[config.mk]
export PLATFORM = asap7
export DESIGN_NAME = traffic_phase_controller
export DESIGN_NICKNAME = d
export VERILOG_FILES = /design/src/rtl/traffic_phase_controller.sv
export SDC_FILE = /design/constraint.sdc
export NUM_CORES = 1
export LEC_CHECK = 0
export ABC_AREA = 1
export BUFFER_PORTS_ARGS = -buffer_cell BUFx4_ASAP7_75t_R
export CAP_MARGIN = 20
export CORE_MARGIN = 1.2
export CORE_UTILIZATION = 30
export CORNER = BC
export CTS_BUF_LIST = BUFx8_ASAP7_75t_R BUFx16f_ASAP7_75t_R
export DETAILED_ROUTE_END_ITERATION = 7
export PLACE_DENSITY = 0.52
export SYNTH_ARGS = -nofsm -noshare
export SYNTH_HDL_FRONTEND = slang
export SYNTH_SLANG_ARGS = --single-unit
[constraint.sdc]
# times in ps, capacitances in fF
create_clock -name clk -period 180 [get_ports clk]
set_input_delay 27 -clock clk [delete_from_list [all_inputs] [get_ports clk]]
set_output_delay 27 -clock clk [all_outputs]
set_load 0.5 [all_outputs]
[src/rtl/traffic_phase_controller.sv]
// Two-road intersection phase sequencer. Drives an external saturating countdown
// timer (load/decrement) and decodes one-hot lamp drives for main and side roads.
module traffic_phase_controller #(
  parameter int BIT_WIDTH    = 7,
  parameter int T_MAIN_GREEN = 60,
  parameter int T_YELLOW     = 5,
  parameter int T_ALL_RED    = 2,
  parameter int T_SIDE_GREEN = 30
) (
  input  logic                 clk,
  input  logic                 rst,
  input  logic                 side_sensor,
  input  logic                 tmr_zero,
  output logic                 tmr_down,
  output logic [BIT_WIDTH-1:0] tmr_load_val,
  output logic [2:0]           main_light,
  output logic [2:0]           side_light,
  output logic [2:0]           phase,
  output logic                 side_req
);

  typedef enum logic [2:0] {
    MAIN_GREEN  = 3'd0,
    MAIN_YELLOW = 3'd1,
    ALL_RED_A   = 3'd2,
    SIDE_GREEN  = 3'd3,
    SIDE_YELLOW = 3'd4,
    ALL_RED_B   = 3'd5
  } state_t;

  localparam logic [BIT_WIDTH-1:0] DUR_MAIN_GREEN = BIT_WIDTH'(T_MAIN_GREEN);
  localparam logic [BIT_WIDTH-1:0] DUR_YELLOW     = BIT_WIDTH'(T_YELLOW);
  localparam logic [BIT_WIDTH-1:0] DUR_ALL_RED    = BIT_WIDTH'(T_ALL_RED);
  localparam logic [BIT_WIDTH-1:0] DUR_SIDE_GREEN = BIT_WIDTH'(T_SIDE_GREEN);

  localparam logic [2:0] LAMP_RED    = 3'b100;
  localparam logic [2:0] LAMP_YELLOW = 3'b010;
  localparam logic [2:0] LAMP_GREEN  = 3'b001;

  // Held as plain bits so the two unused codes stay representable and recoverable.
  logic [2:0] state_q;
  logic       load_q;
  logic       req_q;

  logic [2:0] next_state;
  logic       legal;
  logic       advance;

  always_comb begin
    next_state = 3'(MAIN_GREEN);
    legal      = 1'b1;
    case (state_q)
      MAIN_GREEN:  next_state = 3'(MAIN_YELLOW);
      MAIN_YELLOW: next_state = 3'(ALL_RED_A);
      ALL_RED_A:   next_state = 3'(SIDE_GREEN);
      SIDE_GREEN:  next_state = 3'(SIDE_YELLOW);
      SIDE_YELLOW: next_state = 3'(ALL_RED_B);
      ALL_RED_B:   next_state = 3'(MAIN_GREEN);
      default:     legal      = 1'b0;
    endcase
  end

  // Main green additionally waits for a latched side-street request.
  assign advance = !load_q && tmr_zero &&
                   ((state_q != 3'(MAIN_GREEN)) || req_q);

  always_ff @(posedge clk) begin
    if (rst) begin
      state_q <= 3'(MAIN_GREEN);
      load_q  <= 1'b1;
      req_q   <= 1'b0;
    end else begin
      load_q <= 1'b0;
      if (!legal) begin
        state_q <= 3'(MAIN_GREEN);
        load_q  <= 1'b1;
      end else if (advance) begin
        state_q <= next_state;
        load_q  <= 1'b1;
      end
      // Clear at the end of the side-green load cycle takes priority over set.
      if ((state_q == 3'(SIDE_GREEN)) && load_q) begin
        req_q <= 1'b0;
      end else if (side_sensor && (state_q != 3'(SIDE_GREEN))) begin
        req_q <= 1'b1;
      end
    end
  end

  always_comb begin
    main_light   = LAMP_RED;
    side_light   = LAMP_RED;
    tmr_load_val = DUR_MAIN_GREEN;
    case (state_q)
      MAIN_GREEN: begin
        main_light   = LAMP_GREEN;
        tmr_load_val = DUR_MAIN_GREEN;
      end
      MAIN_YELLOW: begin
        main_light   = LAMP_YELLOW;
        tmr_load_val = DUR_YELLOW;
      end
      ALL_RED_A:   tmr_load_val = DUR_ALL_RED;
      SIDE_GREEN: begin
        side_light   = LAMP_GREEN;
        tmr_load_val = DUR_SIDE_GREEN;
      end
      SIDE_YELLOW: begin
        side_light   = LAMP_YELLOW;
        tmr_load_val = DUR_YELLOW;
      end
      ALL_RED_B:   tmr_load_val = DUR_ALL_RED;
      default: begin
        main_light = LAMP_RED;
        side_light = LAMP_RED;
      end
    endcase
  end

  assign tmr_down = ~load_q;
  assign phase    = state_q;
  assign side_req = req_q;

endmodule

==> impl_metrics.json, run 1 <==
{
  "dieArea_sq_um": 49.63,
  "critical_path.startpoint_type": "flip-flop",
  "grt_pass1_wl_um": 228,
  "maxCapViolCount": 0,
  "fillCellCount": 122,
  "powerDensity_nw_per_um2": 22860,
  "cp_top_family": "flip-flops",
  "viasPerCell": 4.350,
  "top_usage_layer": "M2",
  "finalCritPeriodShare_pct": 105.0,
  "die_y_um": 7.045,
  "drt_iter0_drc": 3,
  "p_leak_uw": 0.008803,
  "setup_tns_ps": -27.77,
  "drc": 0,
  "hpwl_um": 105.3,
  "h-tree-depth": 1,
  "grt-ovfl-total": 0,
  "cp_max_fo": 4,
  "crit_arrival_ps": 162,
  "drive_gt1_share_pct": 65.88,
  "postRouteAntennaNets": 0,
  "core_sq_um": 19.83,
  "use_m4_pct": 2.000,
  "multi_input_area_sq_um": 3.951,
  "fin_ws_ps": -8.912,
  "rows": 16,
  "wl_um": 125,
  "clkSinkCount": 5,
  "grt.total_usage_pct": 3.740,
  "cp.depth": 5,
  "failed_checks": "negative setup slack",
  "seq_area_sq_um": 1.487,
  "area_growth_pct": 70.93,
  "critical_path_class": "flip-flop to output port",
  "mostFrequentLayoutCell": "BUFx4",
  "intPower_uw": 186.5,
  "ctsLongestPathBuffers": 2,
  "start_util_pct": 32.65,
  "grt_max_degree": 8,
  "synth_cell_types": 18,
  "layout_common_cells": "16 x BUFx4, 13 x BUFx3, 7 x NAND2x1",
  "gp_congestion": 0.4465,
  "cts_made_buffers": 3,
  "pwr-share-seq_pct": 20.7,
  "grtUsagem2_pct": 7.059,
  "post-route-min-period_ps": 188.9,
  "path_cells": "NAND3x2, INVx4, AO21x2, OR2x6, BUFx6f",
  "status": "finished with violations",
  "rsz0062_at_grt": "yes",
  "clock_latency_ps": 31,
  "drv_slew": 0,
  "syn_area_sq_um": 6.474,
  "nNetsFinal": 90,
  "cts-root-buf": "BUFx8",
  "skew_ps": 0.7290,
  "holdWs_ps": 7.320,
  "rr_worst_depth": 5,
  "combPwrFrac_pct": 41.1,
  "r2r_slack_ps": 30,
  "worstMarginPinSlew_ps": 43.15,
  "cts_tree": "built",
  "switching_share_pct": 26.28,
  "timing.critical_path.buf_inv": 2,
  "io_buffers": 20,
  "post-place-ws_ps": 13.16,
  "diodes": 0,
  "setup.worst_path.end_class": "output port",
  "synth_seq_cells": 5,
  "max_freq_ghz": 5.293,
  "drtPass1Iterations": 2,
  "seq_area_frac_synth_pct": 22.52,
  "syn_avg_cell_area_sq_um": 0.1269,
  "slew_headroom_pct": 86.52,
  "die_w_um": 7.045,
  "slowest_delay_ps": 52,
  "hold_class": "primary input to flip-flop",
  "hold_path_depth": 2,
  "num_vias": 509,
  "syn-num-nets": 55,
  "synth_cells": 51,
  "switchingPower_uw": 66.47,
  "ir_worst_vdd_mv": 6.578,
  "power_frac_clock_pct": 38.2,
  "num_io_pins": 22,
  "yosys_warnings": 1,
  "slowest_stage": "DFFHQNx2",
  "finalSetupViolCount": 5,
  "wire_per_inst_um": 1.068,
  "clk_pin_slew_ps": 7,
  "hold_viol": 0,
  "cp.required_ps": 153,
  "grt_pass1_vias": 526,
  "use_m3_pct": 6.705
}
==> Yosys cell counts <==
library cell,n,area (sq um)
NOR2x2,2,0.2916
NAND2x1,8,0.6998
OAI21x1,5,0.5832
AO21x1,1,0.08748
BUFx6f,3,0.4374
BUFx2,2,0.1458
INVx3,3,0.2187
TIELOx1,1,0.04374
AO21x2,1,0.1021
INVx4,1,0.08748
AND2x2,3,0.2624
DFFHQNx1,5,1.458
OR2x6,1,0.1750
NOR2x1,4,0.3499
NAND3x2,3,0.8748
AOI21x1,4,0.4666
INVx1,3,0.1312
INVx2,1,0.05832
==> final cells by class <==
type,instances,share of cell area (%)
inverter,8,4.480
clock buffer,3,4.743
tap,32,8.432
tie,1,0.3953
multi-input combinational,32,35.70
sequential,5,13.44
clock inverter,1,0.3953
timing repair buffer,35,32.41
==> routing by layer <==
layer / share of wire, % / routed length (um) / vias to the layer above
M1: - / - / 216
M2: 37 / 46 / 249
M3: 46 / 58 / 32
M4: 8.0 / 10 / 12
M5: 7.2 / 9 / 0
M6: 0 / 0 / 0
M7: 0 / 0 / -
==> registers in the layout, indices dropped and copies added (netlist names) <==
register,cells
side_req,1
phase,3
load_q,1
==> cell families after synthesis <==
family          Yosys count  synth area share, %
compound gates           11                19.14
buf+inv                  13                16.67
flops                     5                22.52
other cells               1               0.6757
simple gates             21                40.99
==> per-stage QoR <==
step / total power [uW] / utilization (%) / cells / area, sq um
after global routing: 263.0 / 55.81 / 117 / 11.07
after detailed placement: 140.8 / 46.91 / 103 / 9.302
after CTS: 252.1 / 54.41 / 114 / 10.79
after global placement: 140.9 / 46.91 / 103 / 9.302
after floorplan: 108.3 / - / 51 / 6.474
final: 252.9 / 55.81 / 117 / 11.07
==> worst paths after layout <==
kind	startpoint	endpoint
hold reg to reg	load_q	side_req
setup reg to reg	phase[0]	phase[1]
setup / recovery	phase[0]	tmr_load_val[4]
hold / removal	rst	side_req
==> power by group through the flow <==
stage | registers, uW | logic, uW | clock network [uW]
3_5_place_dp | 52.7 | 88.1 | 0
3_3_place_gp | 52.7 | 88.2 | 0
2_1_floorplan | 49.7 | 58.5 | 0
6_report | 52.4 | 104 | 96.5
5_1_grt | 52.7 | 109 | 101
4_1_cts | 52.8 | 102 | 97.7
==> worst reg2reg max path: stages, from the launching register on <==
cell,delay [ps]
DFFHQNx2,52
NAND3x2,23
BUFx3,17
OAI21x1,17
AND2x2,25
NOR2x2,7
==> repair_timing <==
action | in CTS | in global routing
pin swaps | 2 | 1
resized for setup | 10 | 1
setup buffers | 7 | 3
hold buffers | 0 | 0
setup endpoints to repair | 7 | 8
Note: power is estimated with default switching activity, not from simulation.
==> run 2, diff against run 1 <==
Settings changed: CELL_PAD_IN_SITES_DETAIL_PLACEMENT set to 0, CELL_PAD_IN_SITES_GLOBAL_PLACEMENT set to 1, CTS_CLUSTER_SIZE set to 10, PLACE_DENSITY 0.52 to 0.66.
==> impl_metrics.json, run 2 (synthesis gave the netlist of run 1 again) <==
{
  "h-tree-depth": 1,
  "slew_headroom_pct": 86.48,
  "num_vias": 508,
  "failed_checks": "negative setup slack",
  "cp.required_ps": 153,
  "worstMarginPinSlew_ps": 43.28,
  "topRoutingLayerUsed": "M5",
  "grt-ovfl-total": 0,
  "rows": 16,
  "drc": 0,
  "hold_path_depth": 2,
  "clk_pin_slew_ps": 7,
  "hpwl_um": 103.8,
  "setup_tns_ps": -25.34,
  "clock_latency_ps": 31,
  "rsz0062_at_grt": "yes",
  "cts_made_buffers": 3,
  "fin_ws_ps": -10.17,
  "critical_path_class": "flip-flop to output port",
  "viasPerCell": 4.342,
  "fin_util_pct": 57.13,
  "num_io_pins": 22,
  "ctsLongestPathBuffers": 2,
  "dieArea_sq_um": 49.63,
  "skew_ps": 0.4583,
  "max_freq_ghz": 5.259,
  "p_leak_uw": 0.009283,
  "intPower_uw": 189.0,
  "clkSinkCount": 5,
  "mostFrequentLayoutCell": "BUFx4",
  "min-delay-start": "rst",
  "finalSetupViolCount": 4,
  "io_buffers": 20,
  "core_sq_um": 19.83,
  "pwr-share-seq_pct": 20.6,
  "dr_wl_m3_um": 59,
  "place_area_sq_um": 9.273,
  "grt_max_degree": 8,
  "postRouteAntennaNets": 0,
  "drt_iter0_drc": 2,
  "cp_max_fo": 5,
  "drv_slew": 0,
  "slowest_delay_ps": 54,
  "numPlacedInstances": 102,
  "critical_path.startpoint_type": "flip-flop",
  "diodes": 0,
  "setup.worst_path.end_class": "output port",
  "grt.total_usage_pct": 3.624,
  "status": "finished with violations",
  "cts_tree": "built",
  "fin_cells": 117,
  "start_util_pct": 32.65,
  "wl_m4_um": 7,
  "worstHoldEndpoint": "side_req",
  "power_frac_clock_pct": 37.4,
  "ir_worst_vdd_mv": 5.400,
  "slowest_stage": "DFFHQNx2",
  "path_cells": "NAND3x2, INVx4, AO21x2, OR2x6, BUFx6f",
  "die_w_um": 7.045,
  "r2r_start": "phase[1]",
  "drive_gt1_share_pct": 67.06,
  "layout_common_cells": "14 x BUFx4, 10 x BUFx3, 7 x BUFx6f",
  "grt_pass1_wl_um": 227,
  "rr_worst_depth": 5,
  "maxCapViolCount": 0,
  "powerDensity_nw_per_um2": 22680,
  "post-route-min-period_ps": 190.2,
  "grt_pass1_vias": 524,
  "wl_um": 132,
  "gp_congestion": 0.4488,
  "crit_arrival_ps": 163,
  "wl_m2_um": 58,
  "combPwrFrac_pct": 42.0,
  "holdWs_ps": 7.113,
  "area_growth_pct": 74.99,
  "largest_reg_flops": 3,
  "switchingPower_uw": 67.92,
  "hold_class": "primary input to flip-flop",
  "drtPass1Iterations": 2,
  "hold_viol": 0,
  "cts-root-buf": "BUFx8",
  "r2r_end": "phase[2]",
  "finalCritPeriodShare_pct": 105.6,
  "r2r_slack_ps": 28,
  "fin_area_sq_um": 11.33,
  "nNetsFinal": 90,
  "wire_per_inst_um": 1.128,
  "switching_share_pct": 26.43,
  "die_y_um": 7.045
}
run 2: what timing repair did:
item / in CTS / in global routing
setup endpoints to repair: 9 / 7
hold buffers: 0 / 0
pin swaps: 4 / 1
resized for setup: 11 / 3
hold endpoints to repair: 0 / 0
setup buffers: 9 / 2
run 2: final cells by class:
type,instances,area (sq um)
clock inverter,1,0.04374
multi-input combinational,32,4.010
sequential,5,1.487
tap,32,0.9331
timing repair buffer,35,3.791
tie,1,0.04374
clock buffer,3,0.5249
fill,107,8.500
inverter,8,0.4957
run 2: per-stage QoR:
| step | setup slack [ps] | total power, uW |
|---|---|---|
| after detailed placement | 8.774 | 140.6 |
| after floorplan | 28.64 | 108.3 |
| after CTS | -9.035 | 254.5 |
| after global placement | 10.29 | 140.9 |
| after global routing | -14.13 | 265.4 |
| final | -10.17 | 257.0 |
run 2: how the worst max path moves through the flow:
stage                                  to      from  cells past startpoint  slack, ps
after CTS                 tmr_load_val[3]  phase[1]                      5         -9
after global routing      tmr_load_val[4]  phase[1]                      5        -14
final                     tmr_load_val[4]  phase[1]                      5        -10
after global placement    tmr_load_val[4]  phase[1]                      5         10
after detailed placement  tmr_load_val[3]  phase[1]                      5          9
after floorplan           tmr_load_val[4]  phase[0]                      6         29
run 2: power groups by stage:
stage	sequential, uW	clock [uW]	combinational (uW)
finish	52.8	96.2	108
global placement	53.4	0	87.5
detailed placement	53.5	0	87.1
floorplan	49.7	0	58.5
global route	53.2	99.3	113
CTS	52.9	96.2	105
run 2: per-layer routing:
metal  up-vias  global-route usage, %
M2         252                  7.794
M1         216                      -
M6           0                      0
M7           -                      0
M5           0                  1.795
M3          29                  6.513
M4          11                  1.750
run 2: worst max-delay path, delay by kind of cell, from the launching register on:
family | cells | cell delay (ps)
AOI/OAI and AO/OA | 1 | 19
buffers and inverters | 2 | 17
DFF | 1 | 54
and+or+nand+nor | 2 | 41
==> run 3, diff against run 2 <==
Settings changed: CORE_MARGIN 1.2 to 1.5, CORE_UTILIZATION 30 to 34, PLACE_DENSITY 0.66 to 0.74.
==> impl_metrics.json, run 3 (synthesis gave the netlist of run 1 again) <==
{
  "timing.critical_path.buf_inv": 2,
  "rsz0062_at_grt": "yes",
  "setup.worst_path.end_class": "output port",
  "grt_pass1_wl_um": 214,
  "wl_um": 125,
  "cts-root-buf": "BUFx8",
  "die_w_um": 7.363,
  "setup.worst_path.start": "phase[1]",
  "cp_top_family": "flip-flops",
  "cp.required_ps": 153,
  "mostFrequentLayoutCell": "BUFx4",
  "path_cells": "NAND3x2, INVx4, AO21x2, OR2x6, BUFx6f",
  "rows": 15,
  "diodes": 0,
  "drive_gt1_share_pct": 65.00,
  "skew_ps": 0.4869,
  "drv_slew": 0,
  "slew_headroom_pct": 86.23,
  "h-tree-depth": 1,
  "finalCritPeriodShare_pct": 105.0,
  "grt_pass1_vias": 492,
  "layout_common_cells": "15 x BUFx4, 9 x BUFx3, 6 x NAND2x1",
  "r2r_slack_ps": 29,
  "core_sq_um": 17.50,
  "wl_m2_um": 57,
  "critical_path.startpoint_type": "flip-flop",
  "start_util_pct": 37.00,
  "slowest_stage": "DFFHQNx2",
  "grt_max_degree": 8,
  "crit_path_end": "tmr_load_val[4]",
  "postRouteAntennaNets": 0,
  "crit_arrival_ps": 162,
  "cp_max_fo": 5,
  "p_leak_uw": 0.008086,
  "numPlacedInstances": 101,
  "clk_pin_slew_ps": 7,
  "max_freq_ghz": 5.293,
  "drc": 0,
  "topRoutingLayerUsed": "M5",
  "failed_checks": "negative setup slack",
  "post-place-ws_ps": 13.03,
  "dieArea_sq_um": 54.21,
  "nNetsFinal": 85,
  "cts_made_buffers": 3,
  "cp.depth": 5,
  "worstMarginPinSlew_ps": 44.06,
  "setup_tns_ps": -25.20,
  "r2r_end": "phase[2]",
  "ctsLongestPathBuffers": 2,
  "area_growth_pct": 63.50,
  "num_io_pins": 22,
  "num_vias": 469,
  "post-route-min-period_ps": 188.9,
  "finalSetupViolCount": 4,
  "grt-ovfl-total": 0,
  "dr_wl_m3_um": 46,
  "largest_reg_flops": 3,
  "critical_path_class": "flip-flop to output port",
  "r2r_start": "phase[1]",
  "rr_worst_depth": 5,
  "gp_congestion": 0.4975,
  "cts_tree": "built",
  "drtPass1Iterations": 2,
  "wire_per_inst_um": 1.136,
  "hpwl_um": 109.1,
  "maxCapViolCount": 0,
  "holdWs_ps": 7.322,
  "hold_viol": 0,
  "ir_worst_vdd_mv": 4.917,
  "powerDensity_nw_per_um2": 23420,
  "fin_cells": 110,
  "slowest_delay_ps": 56,
  "hold_class": "primary input to flip-flop",
  "wl_m4_um": 11,
  "die_y_um": 7.363,
  "viasPerCell": 4.264,
  "fin_ws_ps": -8.919,
  "clkSinkCount": 5,
  "status": "finished with violations",
  "drt_iter0_drc": 8,
  "clock_latency_ps": 31,
  "io_buffers": 20,
  "grt.total_usage_pct": 3.368,
  "place_area_sq_um": 9.302,
  "fin_area_sq_um": 10.59
}
## run 3: metal layers
layer  GRT usage, %  vias to the layer above
M7                0                        -
M6                0                        0
M5            2.698                        0
M4            2.170                       13
M3            5.145                       30
M2            6.868                      220
M1                -                      206
## run 3: what timing repair did
| item | 4_1_cts | 5_1_grt |
|---|---|---|
| hold buffers | 0 | 0 |
| hold endpoints to repair | 0 | 0 |
| setup buffers | 2 | 3 |
| pin swaps | 2 | 1 |
| gates resized for setup | 7 | 4 |
| endpoints found under the setup margin | 7 | 6 |
## run 3: area by class of cell
cell class                      count  area (sq um)
Fill cell                         103         6.911
Clock buffer                        3        0.5249
Sequential cell                     5         1.487
Timing Repair Buffer               30         3.106
Clock inverter                      1       0.04374
Tie cell                            1       0.04374
Tap cell                           30        0.8748
Multi-Input combinational cell     32         4.010
Inverter                            8        0.4957
## run 3: how the worst min path moves through the flow
stage	from	end	slack [ps]	cells after the start
after floorplan	rst	side_req	22	1
final	rst	side_req	7	2
after global routing	rst	side_req	8	2
after CTS	rst	side_req	7	2
after detailed placement	rst	side_req	40	2
after global placement	rst	side_req	40	2
## run 3: stage by stage
| step | total power (uW) | utilization (%) |
|---|---|---|
| 2_1_floorplan | 108.3 | - |
| 3_3_place_gp | 141.6 | 53.17 |
| 3_5_place_dp | 141.8 | 53.17 |
| 4_1_cts | 246.1 | 58.42 |
| 5_1_grt | 256.5 | 60.50 |
| 6_report | 247.9 | 60.50 |
## run 3: where the power goes
part,internal (uW),leakage (uW),switching (uW)
combinational,58.5,0.00673,40.7
sequential,47.6,0.000881,4.95
clock,76.1,0.000473,20.1
